===== src/rtl/button_shift_register.sv =====
// Push-button front end: synchronises and debounces a raw button on divider ticks,
// then shifts the debounced level into a WIDTH-bit LED register once per tick.
module button_shift_register #(
  parameter int WIDTH          = 8,
  parameter int DEBOUNCE_TICKS = 4,
  parameter int SYNC_STAGES    = 2
) (
  input  logic             clk,
  input  logic             rst_n,
  input  logic             tick,
  input  logic             btn,
  input  logic             clear,
  output logic [WIDTH-1:0] q,
  output logic             btn_level,
  output logic             btn_press,
  output logic             shift_valid
);

  localparam int              CNT_W    = $clog2(DEBOUNCE_TICKS + 1);
  localparam logic [CNT_W-1:0] CNT_LAST = CNT_W'(DEBOUNCE_TICKS - 1);

  logic [SYNC_STAGES-1:0] sync;
  logic                   btn_s;
  logic [CNT_W-1:0]       cnt;
  logic [WIDTH-1:0]       q_next;

  assign btn_s = sync[SYNC_STAGES-1];

  // NOTE: sequential state uses non-blocking assignments so every flop samples
  // pre-edge values; blocking here would collapse the chain into one stage.
  always_ff @(posedge clk or negedge rst_n) begin
    if (!rst_n) begin
      sync <= '0;
    end else begin
      sync <= {sync[SYNC_STAGES-2:0], btn};
    end
  end

  // A new level is accepted only after DEBOUNCE_TICKS consecutive disagreeing ticks;
  // any agreeing tick restarts the count.
  always_ff @(posedge clk or negedge rst_n) begin
    if (!rst_n) begin
      cnt       <= '0;
      btn_level <= 1'b0;
      btn_press <= 1'b0;
    end else begin
      btn_press <= 1'b0;
      if (tick) begin
        if (btn_s == btn_level) begin
          cnt <= '0;
        end else if (cnt == CNT_LAST) begin
          cnt       <= '0;
          btn_level <= btn_s;
          btn_press <= btn_s;
        end else begin
          cnt <= cnt + CNT_W'(1);
        end
      end
    end
  end

  // The shift uses the registered level, so the flipping tick still shifts the old level.
  if (WIDTH == 1) begin : g_narrow
    assign q_next = btn_level;
  end else begin : g_wide
    assign q_next = {q[WIDTH-2:0], btn_level};
  end

  always_ff @(posedge clk or negedge rst_n) begin
    if (!rst_n) begin
      q           <= '0;
      shift_valid <= 1'b0;
    end else if (clear) begin
      q           <= '0;
      shift_valid <= 1'b0;
    end else if (tick) begin
      q           <= q_next;
      shift_valid <= 1'b1;
    end else begin
      shift_valid <= 1'b0;
    end
  end

endmodule


===== config.mk =====
export PLATFORM = asap7
export DESIGN_NAME = button_shift_register
export DESIGN_NICKNAME = d
export VERILOG_FILES = /design/src/rtl/button_shift_register.sv
export SDC_FILE = /design/constraint.sdc
export NUM_CORES = 1
export LEC_CHECK = 0
export ABC_AREA = 1
export BUFFER_PORTS_ARGS = -buffer_cell BUFx2_ASAP7_75t_R
export CAP_MARGIN = 20
export CORE_UTILIZATION = 50
export CORNER = TC
export CTS_CLUSTER_SIZE = 16
export DETAILED_ROUTE_END_ITERATION = 10
export PLACE_DENSITY = 0.86
export SKIP_CTS_REPAIR_TIMING = 1
export SYNTH_ARGS = -nofsm -noshare
export SYNTH_HDL_FRONTEND = slang
export SYNTH_SLANG_ARGS = --single-unit

===== constraint.sdc =====
# times in ps, capacitances in fF
create_clock -name clk -period 190 [get_ports clk]
set_clock_uncertainty 15 [all_clocks]
set_input_delay 9.5 -clock clk [delete_from_list [all_inputs] [get_ports clk]]
set_output_delay 9.5 -clock clk [all_outputs]
set_load 10 [all_outputs]

==> results of run 1 <==
[layout by cell type, fill, tap and decap left out, types with 2 or more instances in the layout]
master,instances
AOI21x1_ASAP7_75t_R,2
AO22x2_ASAP7_75t_R,8
BUFx3_ASAP7_75t_R,8
BUFx2_ASAP7_75t_R,23
DFFASRHQNx1_ASAP7_75t_R,16
XOR2x2_ASAP7_75t_R,2
TIEHIx1_ASAP7_75t_R,16
NAND2x1_ASAP7_75t_R,2
INVx1_ASAP7_75t_R,12
NOR2x1_ASAP7_75t_R,3
[registers in the layout (all words and copies together) (netlist names)]
name         flops
q                8
cnt              3
sync             2
btn_level        1
btn_press        1
shift_valid      1
[power groups by stage]
stage          Clock [mW]  Combinational, mW  Sequential (mW)
3_3_place_gp            0             0.0884           0.0998
4_1_cts            0.0652             0.0904           0.0984
5_1_grt            0.0691              0.109           0.0994
3_5_place_dp            0             0.0896            0.101
6_report           0.0646              0.106           0.0982
2_1_floorplan           0             0.0748           0.0994
[worst register-to-register path: stages, from the launching register on]
cell                     delay, ps
DFFASRHQNx1_ASAP7_75t_R         79
INVx2_ASAP7_75t_R               19
BUFx3_ASAP7_75t_R               24
NAND2x1_ASAP7_75t_R             10
AOI211x1_ASAP7_75t_R            15
[final timing paths]
kind	from	to
hold reg to reg	sync[0]$_DFF_PN0_	sync[1]$_DFF_PN0_
max in group asynchronous	rst_n	cnt[1]$_DFFE_PN0P_
min in group asynchronous	rst_n	q[2]$_DFFE_PN0P_
hold / removal	tick	cnt[1]$_DFFE_PN0P_
setup reg to reg	btn_level$_DFFE_PN0P_	cnt[2]$_DFFE_PN0P_
setup / recovery	btn_level$_DFFE_PN0P_	btn_level
[cells by family after synthesis]
family                    share of synthesized area [%]
DFF                                                59.6
other                                             0.430
AOI/OAI and AO/OA                                  17.6
xor gates and xnor gates                           4.73
and+or+nand+nor                                    10.9
buffers and inverters                              6.73
[area by class of cell]
cell class	count	area [um^2]
sequential	16	6.07
fill	94	4.78
multi-input combinational	27	3.38
timing repair buffer	30	2.42
tap	32	0.933
tie	16	0.700
inverter	14	0.685
clock buffer	4	0.394
[through the flow]
step / setup TNS, ps / hold WS (ps) / cell area, um^2 / util [%]
after detailed placement: 0 / 0.493 / 12.9 / 66.4
final: -2.24 / 11.8 / 14.6 / 75.3
after global placement: 0 / -0.0526 / 12.9 / 66.4
after global routing: -8.49 / 11.2 / 14.6 / 75.3
after CTS: -25.7 / -52.4 / 13.3 / 68.4
after floorplan: 0 / -26.7 / 10.8 / -
[layer usage]
metal,track usage [%],share of wire (%),vias up
M1,-,-,266
M2,11.7,34,366
M3,10.2,52,31
M4,2.10,7.7,14
M5,3.18,5.9,0
M6,0,0,0
M7,0,0,-
==> parameters.txt, run 1 <==
Parameter                              Value

Setup path
  Slowest cell delay on critical path ... 79 ps
  Required @ worst endpoint ... 166 ps
  Logic depth of the worst path, buffers included ... 2
  Count of cells along the worst register-to-register path ... 4
  Crit. End Element ... output port
  Critical path type ... register to output port
  Peak fanout along the critical path ... 4
  Crit-path leading delay family ... flip-flops
  Number of buffer and inverter stages on the critical path ... 2
  Cell breakdown of the critical path ... INVx2 > BUFx6f
  R2r setup slk ... 10 ps
  Data arrival time of the critical path ... 168 ps
  Crit path max-delay cell type ... DFFASRHQNx1_ASAP7_75t_R
  Crit path launch type ... register

Synthesis
  Post-synthesis async set-or-reset flop share ... 100%
  Flip-flop and latch count after synthesis ... 16
  Synth top area share ... 59.6%
  Number of different library cells in the post-synthesis netlist ... 20
  Total number of yosys warnings ... 1
  Synthesized instance count ... 58
  Most common cell in the netlist ... DFFASRHQNx1_ASAP7_75t_R
  Library cell with the largest summed area after synthesis ... DFFASRHQNx1_ASAP7_75t_R
  Leading post-synthesis cells by cell area ... DFFASRHQNx1_ASAP7_75t_R 60%, AO22x2_ASAP7_75t_R 11%, INVx1_ASAP7_75t_R 5.2%
  Leading register cell type out of synthesis ... DFFASRHQNx1_ASAP7_75t_R
  Synth top cells by count ... 16 x DFFASRHQNx1_ASAP7_75t_R, 12 x INVx1_ASAP7_75t_R, 8 x AO22x2_ASAP7_75t_R
  Synth Cell Area ... 10.2 um^2
  Mean instance size in the synthesized netlist ... 0.175 um^2
  Sequential-to-total area share from yosys stat ... 59.6%

STA
  Measured slew at the worst slew-check pin ... 68.6 ps
  Headroom to the max-slew limit ... 78.6%
  Time the worst path needs with I/O delays and setup ... 192 ps
  Final setup viols ... 1
  Number of pins with negative max-slew slack in the final report ... 0
  Min setup slack post-route ... -2.24 ps
  Maximum clock rate ... 5.20 GHz
  Share of the clock period used by the worst path after layout ... 101%
  Final Hold Violating Endpoints ... 0
  Unrepaired setup endpoints after global routing ... true

Clocking
  TritonCTS Sinks ... 16
  CTS tree ... done
  Clock Pin Slew Worst Setup and Hold Paths ... 27 ps
  Number of clock buffers inserted by TritonCTS ... 3
  # H-tree levels ... 1
  Max clock buf depth ... 2
  Worst skew pair latency ... 43 ps
  Clock root buffer ... BUFx2_ASAP7_75t_R

Worst hold path
  Path category of the worst min-delay check ... primary input to register
  Hold Path Depth ... 5

Power
  Portion of total power attributed to combinational logic ... 39.3%
  Total chip power ... 268 uW
  Power share of the sequential group ... 36.6%
  Clock power frac ... 24.1%
  Net Sw Power ... 104 uW
  Internal portion of total power ... 165 uW
  Switching power share of the total ... 38.6%
  Maximum resistive drop on vdd ... 0.00854 V
  Cell Pwr Density ... 18,400 nW/um^2
  Leakage power ... 9.77 nW

Drt
  M4 routed wirelength ... 13 um
  Drc violations ... 0
  Routed Wire Length ... 169 um
  Mean routed wirelength per cell ... 1.22 um
  M2 Wirelength ... 57 um
  Vias per cell ... 4.87
  Drt pass-1 iters ... 2
  Number of DRC markers in iteration 0 ... 18
  Count of antenna-violating nets left after detailed routing ... 0
  M3 WL post-DR ... 88 um
  Count of vias placed by the detailed router ... 677

GRT
  Global-route wire length before repair ... 288 um
  Gr usage total ... 5.49%
  Maximum number of pins on one net before global-route repair ... 17
  Via count of the first global-routing pass ... 643
  GRT Residual Overflow ... 0

Cells and area
  Share of post-route cells with drive strength above 1 ... 47.7%
  Final Instance Count excl. Fillers ... 139
  Layout net count ... 113
  Area Overhead vs Synth ... 43.3%
  Ant diodes ... 0

Placement
  Worst slack at placement ... 9.88 ps
  Instance count after placement with tap cells included ... 120
  Placer's final routability congestion estimate ... 0.482
  Buffers on Ports ... 15
  Final HPWL from detailed placement ... 118 um

Die
  Core area ... 19.4 um^2
  Number of top-level design ports ... 16
  Die ar. ... 42.4 um^2
  Row count ... 16
  Die Width ... 6.51 um
  Chip height ... 6.51 um
  Starting Density ... 52.6%

Run
  Number of max-cap violations ... 0

Status
  Run status ... complete, but fails checks
  Violations in the final reports ... negative setup slack
No activity file was read; power rests on OpenSTA's default activity.
==> run 2, diff against run 1 <==
--- a/config.mk
+++ b/config.mk
@@ -5,14 +5,13 @@
 export SDC_FILE = /design/constraint.sdc
 export NUM_CORES = 1
 export LEC_CHECK = 0
-export ABC_AREA = 1
 export BUFFER_PORTS_ARGS = -buffer_cell BUFx2_ASAP7_75t_R
 export CAP_MARGIN = 20
 export CORE_UTILIZATION = 50
 export CORNER = TC
 export CTS_CLUSTER_SIZE = 16
 export DETAILED_ROUTE_END_ITERATION = 10
-export PLACE_DENSITY = 0.86
+export PLACE_DENSITY = 0.85
 export SKIP_CTS_REPAIR_TIMING = 1
 export SYNTH_ARGS = -nofsm -noshare
 export SYNTH_HDL_FRONTEND = slang
==> parameters.txt, run 2 <==
Parameter                              Value

Die
  Chip height ... 6.65 um (+2.1%)
  Die ar. ... 44.2 um^2 (+4.3%)
  Number of top-level design ports ... 16 (unchanged)
  Row count ... 16 (unchanged)
  Core area ... 19.8 um^2 (+2.4%)
  Die Width ... 6.65 um (+2.1%)
  Starting Density ... 54.5% (+1.9 points)

Power
  Maximum resistive drop on vdd ... 0.00766 V (-10%)
  Switching power share of the total ... 39.3% (+0.69 points)
  Net Sw Power ... 117 uW (+13%)
  Clock power frac ... 21.9% (-2.2 points)
  Cell Pwr Density ... 19,100 nW/um^2 (+4.0%)
  Total chip power ... 298 uW (+11%)
  Power share of the sequential group ... 35.0% (-1.6 points)
  Portion of total power attributed to combinational logic ... 43.1% (+3.8 points)
  Leakage power ... 11.0 nW (+12%)
  Internal portion of total power ... 181 uW (+9.9%)

Setup path
  Cell breakdown of the critical path ... BUFx3 > INVx2 > BUFx6f
  Number of buffer and inverter stages on the critical path ... 3 (+1)
  Peak fanout along the critical path ... 4 (unchanged)
  Crit path launch type ... register
  R2r setup slk ... 7 ps (-3 ps)
  Data arrival time of the critical path ... 177 ps (+9 ps)
  Slowest cell delay on critical path ... 72 ps (-8 ps)
  Crit path max-delay cell type ... DFFASRHQNx1_ASAP7_75t_R
  Crit-path leading delay family ... flip-flops
  Critical path type ... register to output port
  Crit. End Element ... output port
  Capturing point of the worst reg2reg path ... cnt[1]$_DFFE_PN0P_
  Count of cells along the worst register-to-register path ... 3 (-1)
  Critical R2R Launch ... cnt[0]$_DFFE_PN0P_
  Required @ worst endpoint ... 166 ps (about the same)

Worst hold path
  Hold Path Depth ... 4 (-1)
  Path category of the worst min-delay check ... primary input to register
  Worst Min Path Start ... clear
  Hold Path End ... shift_valid$_DFF_PN0_

Synthesis
  Flip-flop and latch count after synthesis ... 16 (unchanged)
  Synth top cells by count ... 16 x DFFASRHQNx1_ASAP7_75t_R, 16 x INVx1_ASAP7_75t_R, 8 x NAND2x1_ASAP7_75t_R, 8 x OA211x2_ASAP7_75t_R
  Synthesized instance count ... 68 (+17%)
  Sequential-to-total area share from yosys stat ... 56.1% (-3.5 points)
  Total number of yosys warnings ... 1 (unchanged)
  Library cell with the largest summed area after synthesis ... DFFASRHQNx1_ASAP7_75t_R
  Leading register cell type out of synthesis ... DFFASRHQNx1_ASAP7_75t_R
  Synth top area share ... 56.1% (-3.5 points)
  Number of different library cells in the post-synthesis netlist ... 20 (unchanged)
  Leading post-synthesis cells by cell area ... DFFASRHQNx1_ASAP7_75t_R 56%, OA211x2_ASAP7_75t_R 8.6%, INVx1_ASAP7_75t_R 6.5%
  Post-synthesis async set-or-reset flop share ... 100% (unchanged)
  Mean instance size in the synthesized netlist ... 0.159 um^2 (-9.5%)
  Synth Cell Area ... 10.8 um^2 (+6.2%)

Cells and area
  Max FFs per register ... 8 (unchanged)
  Most flops, register ... q
  Leading registers by flop count ... q: 8 flops, cnt: 3 flops, sync: 2 flops
  Most used cells in the layout excluding fill and tap cells ... 21 x BUFx2_ASAP7_75t_R, 18 x BUFx3_ASAP7_75t_R, 16 x DFFASRHQNx1_ASAP7_75t_R, 16 x TIEHIx1_ASAP7_75t_R
  Share of post-route cells with drive strength above 1 ... 52.5% (+4.8 points)
  Ant diodes ... 0 (unchanged)
  Final Instance Count excl. Fillers ... 154 (+11%)
  Area Overhead vs Synth ... 44.3%
  Leading cell type in the layout, fill and taps excluded ... BUFx2_ASAP7_75t_R
  Layout net count ... 128 (+13%)

Drt
  M4 routed wirelength ... 21 um (+62%)
  Number of DRC markers in iteration 0 ... 15 (-3)
  Vias per cell ... 5.20 (+6.8%)
  Drt pass-1 iters ... 2 (unchanged)
  Count of antenna-violating nets left after detailed routing ... 0 (unchanged)
  Mean routed wirelength per cell ... 1.29 um (+5.7%)
  Routed Wire Length ... 198 um (+17%)
  Count of vias placed by the detailed router ... 801 (+18%)
  M3 WL post-DR ... 103 um (+17%)
  M2 Wirelength ... 66 um (+16%)
  Drc violations ... 0 (unchanged)
  Max layer used ... M5

Clocking
  TritonCTS Sinks ... 16 (unchanged)
  Clock Pin Slew Worst Setup and Hold Paths ... 29 ps (+2 ps)
  # H-tree levels ... 1 (unchanged)
  Number of clock buffers inserted by TritonCTS ... 3 (unchanged)
  Max clock buf depth ... 2 (unchanged)
  CTS tree ... done
  Worst skew pair latency ... 43 ps (about the same)
  Clock root buffer ... BUFx2_ASAP7_75t_R

GRT
  GRT Residual Overflow ... 0 (unchanged)
  Global-route wire length before repair ... 283 um (-1.7%)
  Maximum number of pins on one net before global-route repair ... 18 (+1)
  Gr usage total ... 5.15% (-0.33 points)
  Via count of the first global-routing pass ... 678 (+5.4%)

STA
  Final setup viols ... 1 (unchanged)
  Time the worst path needs with I/O delays and setup ... 201 ps (+9.05 ps)
  Min setup slack post-route ... -11.3 ps (-9.05 ps)
  Maximum clock rate ... 4.97 GHz (-4.5%)
  Final Hold Violating Endpoints ... 0 (unchanged)
  Fin Setup TNS ... -11.3 ps (-9.05 ps)
  Share of the clock period used by the worst path after layout ... 106% (+4.8 points)
  Unrepaired setup endpoints after global routing ... true
  Number of pins with negative max-slew slack in the final report ... 0 (unchanged)
  Headroom to the max-slew limit ... 78.9% (+0.35 points)
  Measured slew at the worst slew-check pin ... 67.5 ps (-1.13 ps)

Placement
  Placer's final routability congestion estimate ... 0.474 (-1.8%)
  Instance count after placement with tap cells included ... 131 (+9.2%)
  Worst slack at placement ... 1.73 ps (-8.15 ps)
  Final HPWL from detailed placement ... 119 um (+0.94%)
  Buffers on Ports ... 15 (unchanged)

Status
  Run status ... complete, but fails checks
  Violations in the final reports ... negative setup slack

Run
  Number of max-cap violations ... 0 (unchanged)
==> run 2: changes by cell type after synthesis, moves of 2 or more <==
cell / delta
NAND2x1_ASAP7_75t_R: +6
INVx1_ASAP7_75t_R: +4
XOR2x2_ASAP7_75t_R: -2
OA211x2_ASAP7_75t_R: +8
AO22x2_ASAP7_75t_R: -8
==> run 2: logic make-up after synthesis <==
| group | after synthesis | share of synthesized area (%) |
|---|---|---|
| flops | 16 | 56.1 |
| buf+inv | 20 | 11.7 |
| other cells | 1 | 0.405 |
| compound gates | 14 | 14.8 |
| simple gates | 16 | 15.2 |
| xor+xnor | 1 | 1.62 |
==> run 2: area by class of cell <==
| type | count | area, um^2 |
|---|---|---|
| flip-flops and latches | 16 | 6.07 |
| fillers | 101 | 4.24 |
| multi-input cells | 31 | 3.43 |
| repair buffers | 38 | 3.18 |
| well taps | 32 | 0.933 |
| inverters | 17 | 0.889 |
| tie cells | 16 | 0.700 |
| clock buffers | 4 | 0.394 |
==> run 2: power groups by stage <==
stage | clock network [mW] | registers [mW] | logic [mW]
6_report | 0.0654 | 0.104 | 0.128
2_1_floorplan | 0 | 0.110 | 0.0731
3_3_place_gp | 0 | 0.107 | 0.0972
5_1_grt | 0.0693 | 0.106 | 0.133
4_1_cts | 0.0652 | 0.105 | 0.0998
3_5_place_dp | 0 | 0.108 | 0.0990
==> run 2: worst reg2reg max path, stage delays in order (launching register included) <==
cell and delay (ps):
DFFASRHQNx1_ASAP7_75t_R 76, INVx1_ASAP7_75t_R 28, AND3x1_ASAP7_75t_R 29, OA21x2_ASAP7_75t_R 21
==> run 2: worst max path at each step <==
stage	from	end	slack [ps]	cells past startpoint
2_1_floorplan	btn_level$_DFFE_PN0P_	cnt[0]$_DFFE_PN0P_	-8	3
3_3_place_gp	sync[1]$_DFF_PN0_	cnt[0]$_DFFE_PN0P_	5	3
3_5_place_dp	sync[1]$_DFF_PN0_	cnt[0]$_DFFE_PN0P_	2	3
4_1_cts	btn_level$_DFFE_PN0P_	btn_level	-26	3
5_1_grt	btn_level$_DFFE_PN0P_	btn_level	-17	3
6_report	btn_level$_DFFE_PN0P_	btn_level	-11	3
==> run 2: layer usage <==
layer | GRT usage [%] | vias to the layer above
M5 | 2.49 | 0
M6 | 0 | 0
M3 | 10.3 | 56
M7 | 0 | -
M4 | 2.14 | 13
M1 | - | 303
M2 | 10.6 | 429
==> run 2: per-stage QoR <==
stage | instance area [um^2] | hold slack [ps] | util [%]
after CTS | 13.9 | -52.4 | 70.1
final | 15.6 | 5.53 | 78.6
after global placement | 13.5 | -0.0659 | 68.1
after floorplan | 11.6 | -26.7 | -
after global routing | 15.6 | 4.65 | 78.6
after detailed placement | 13.5 | 0.0289 | 68.1
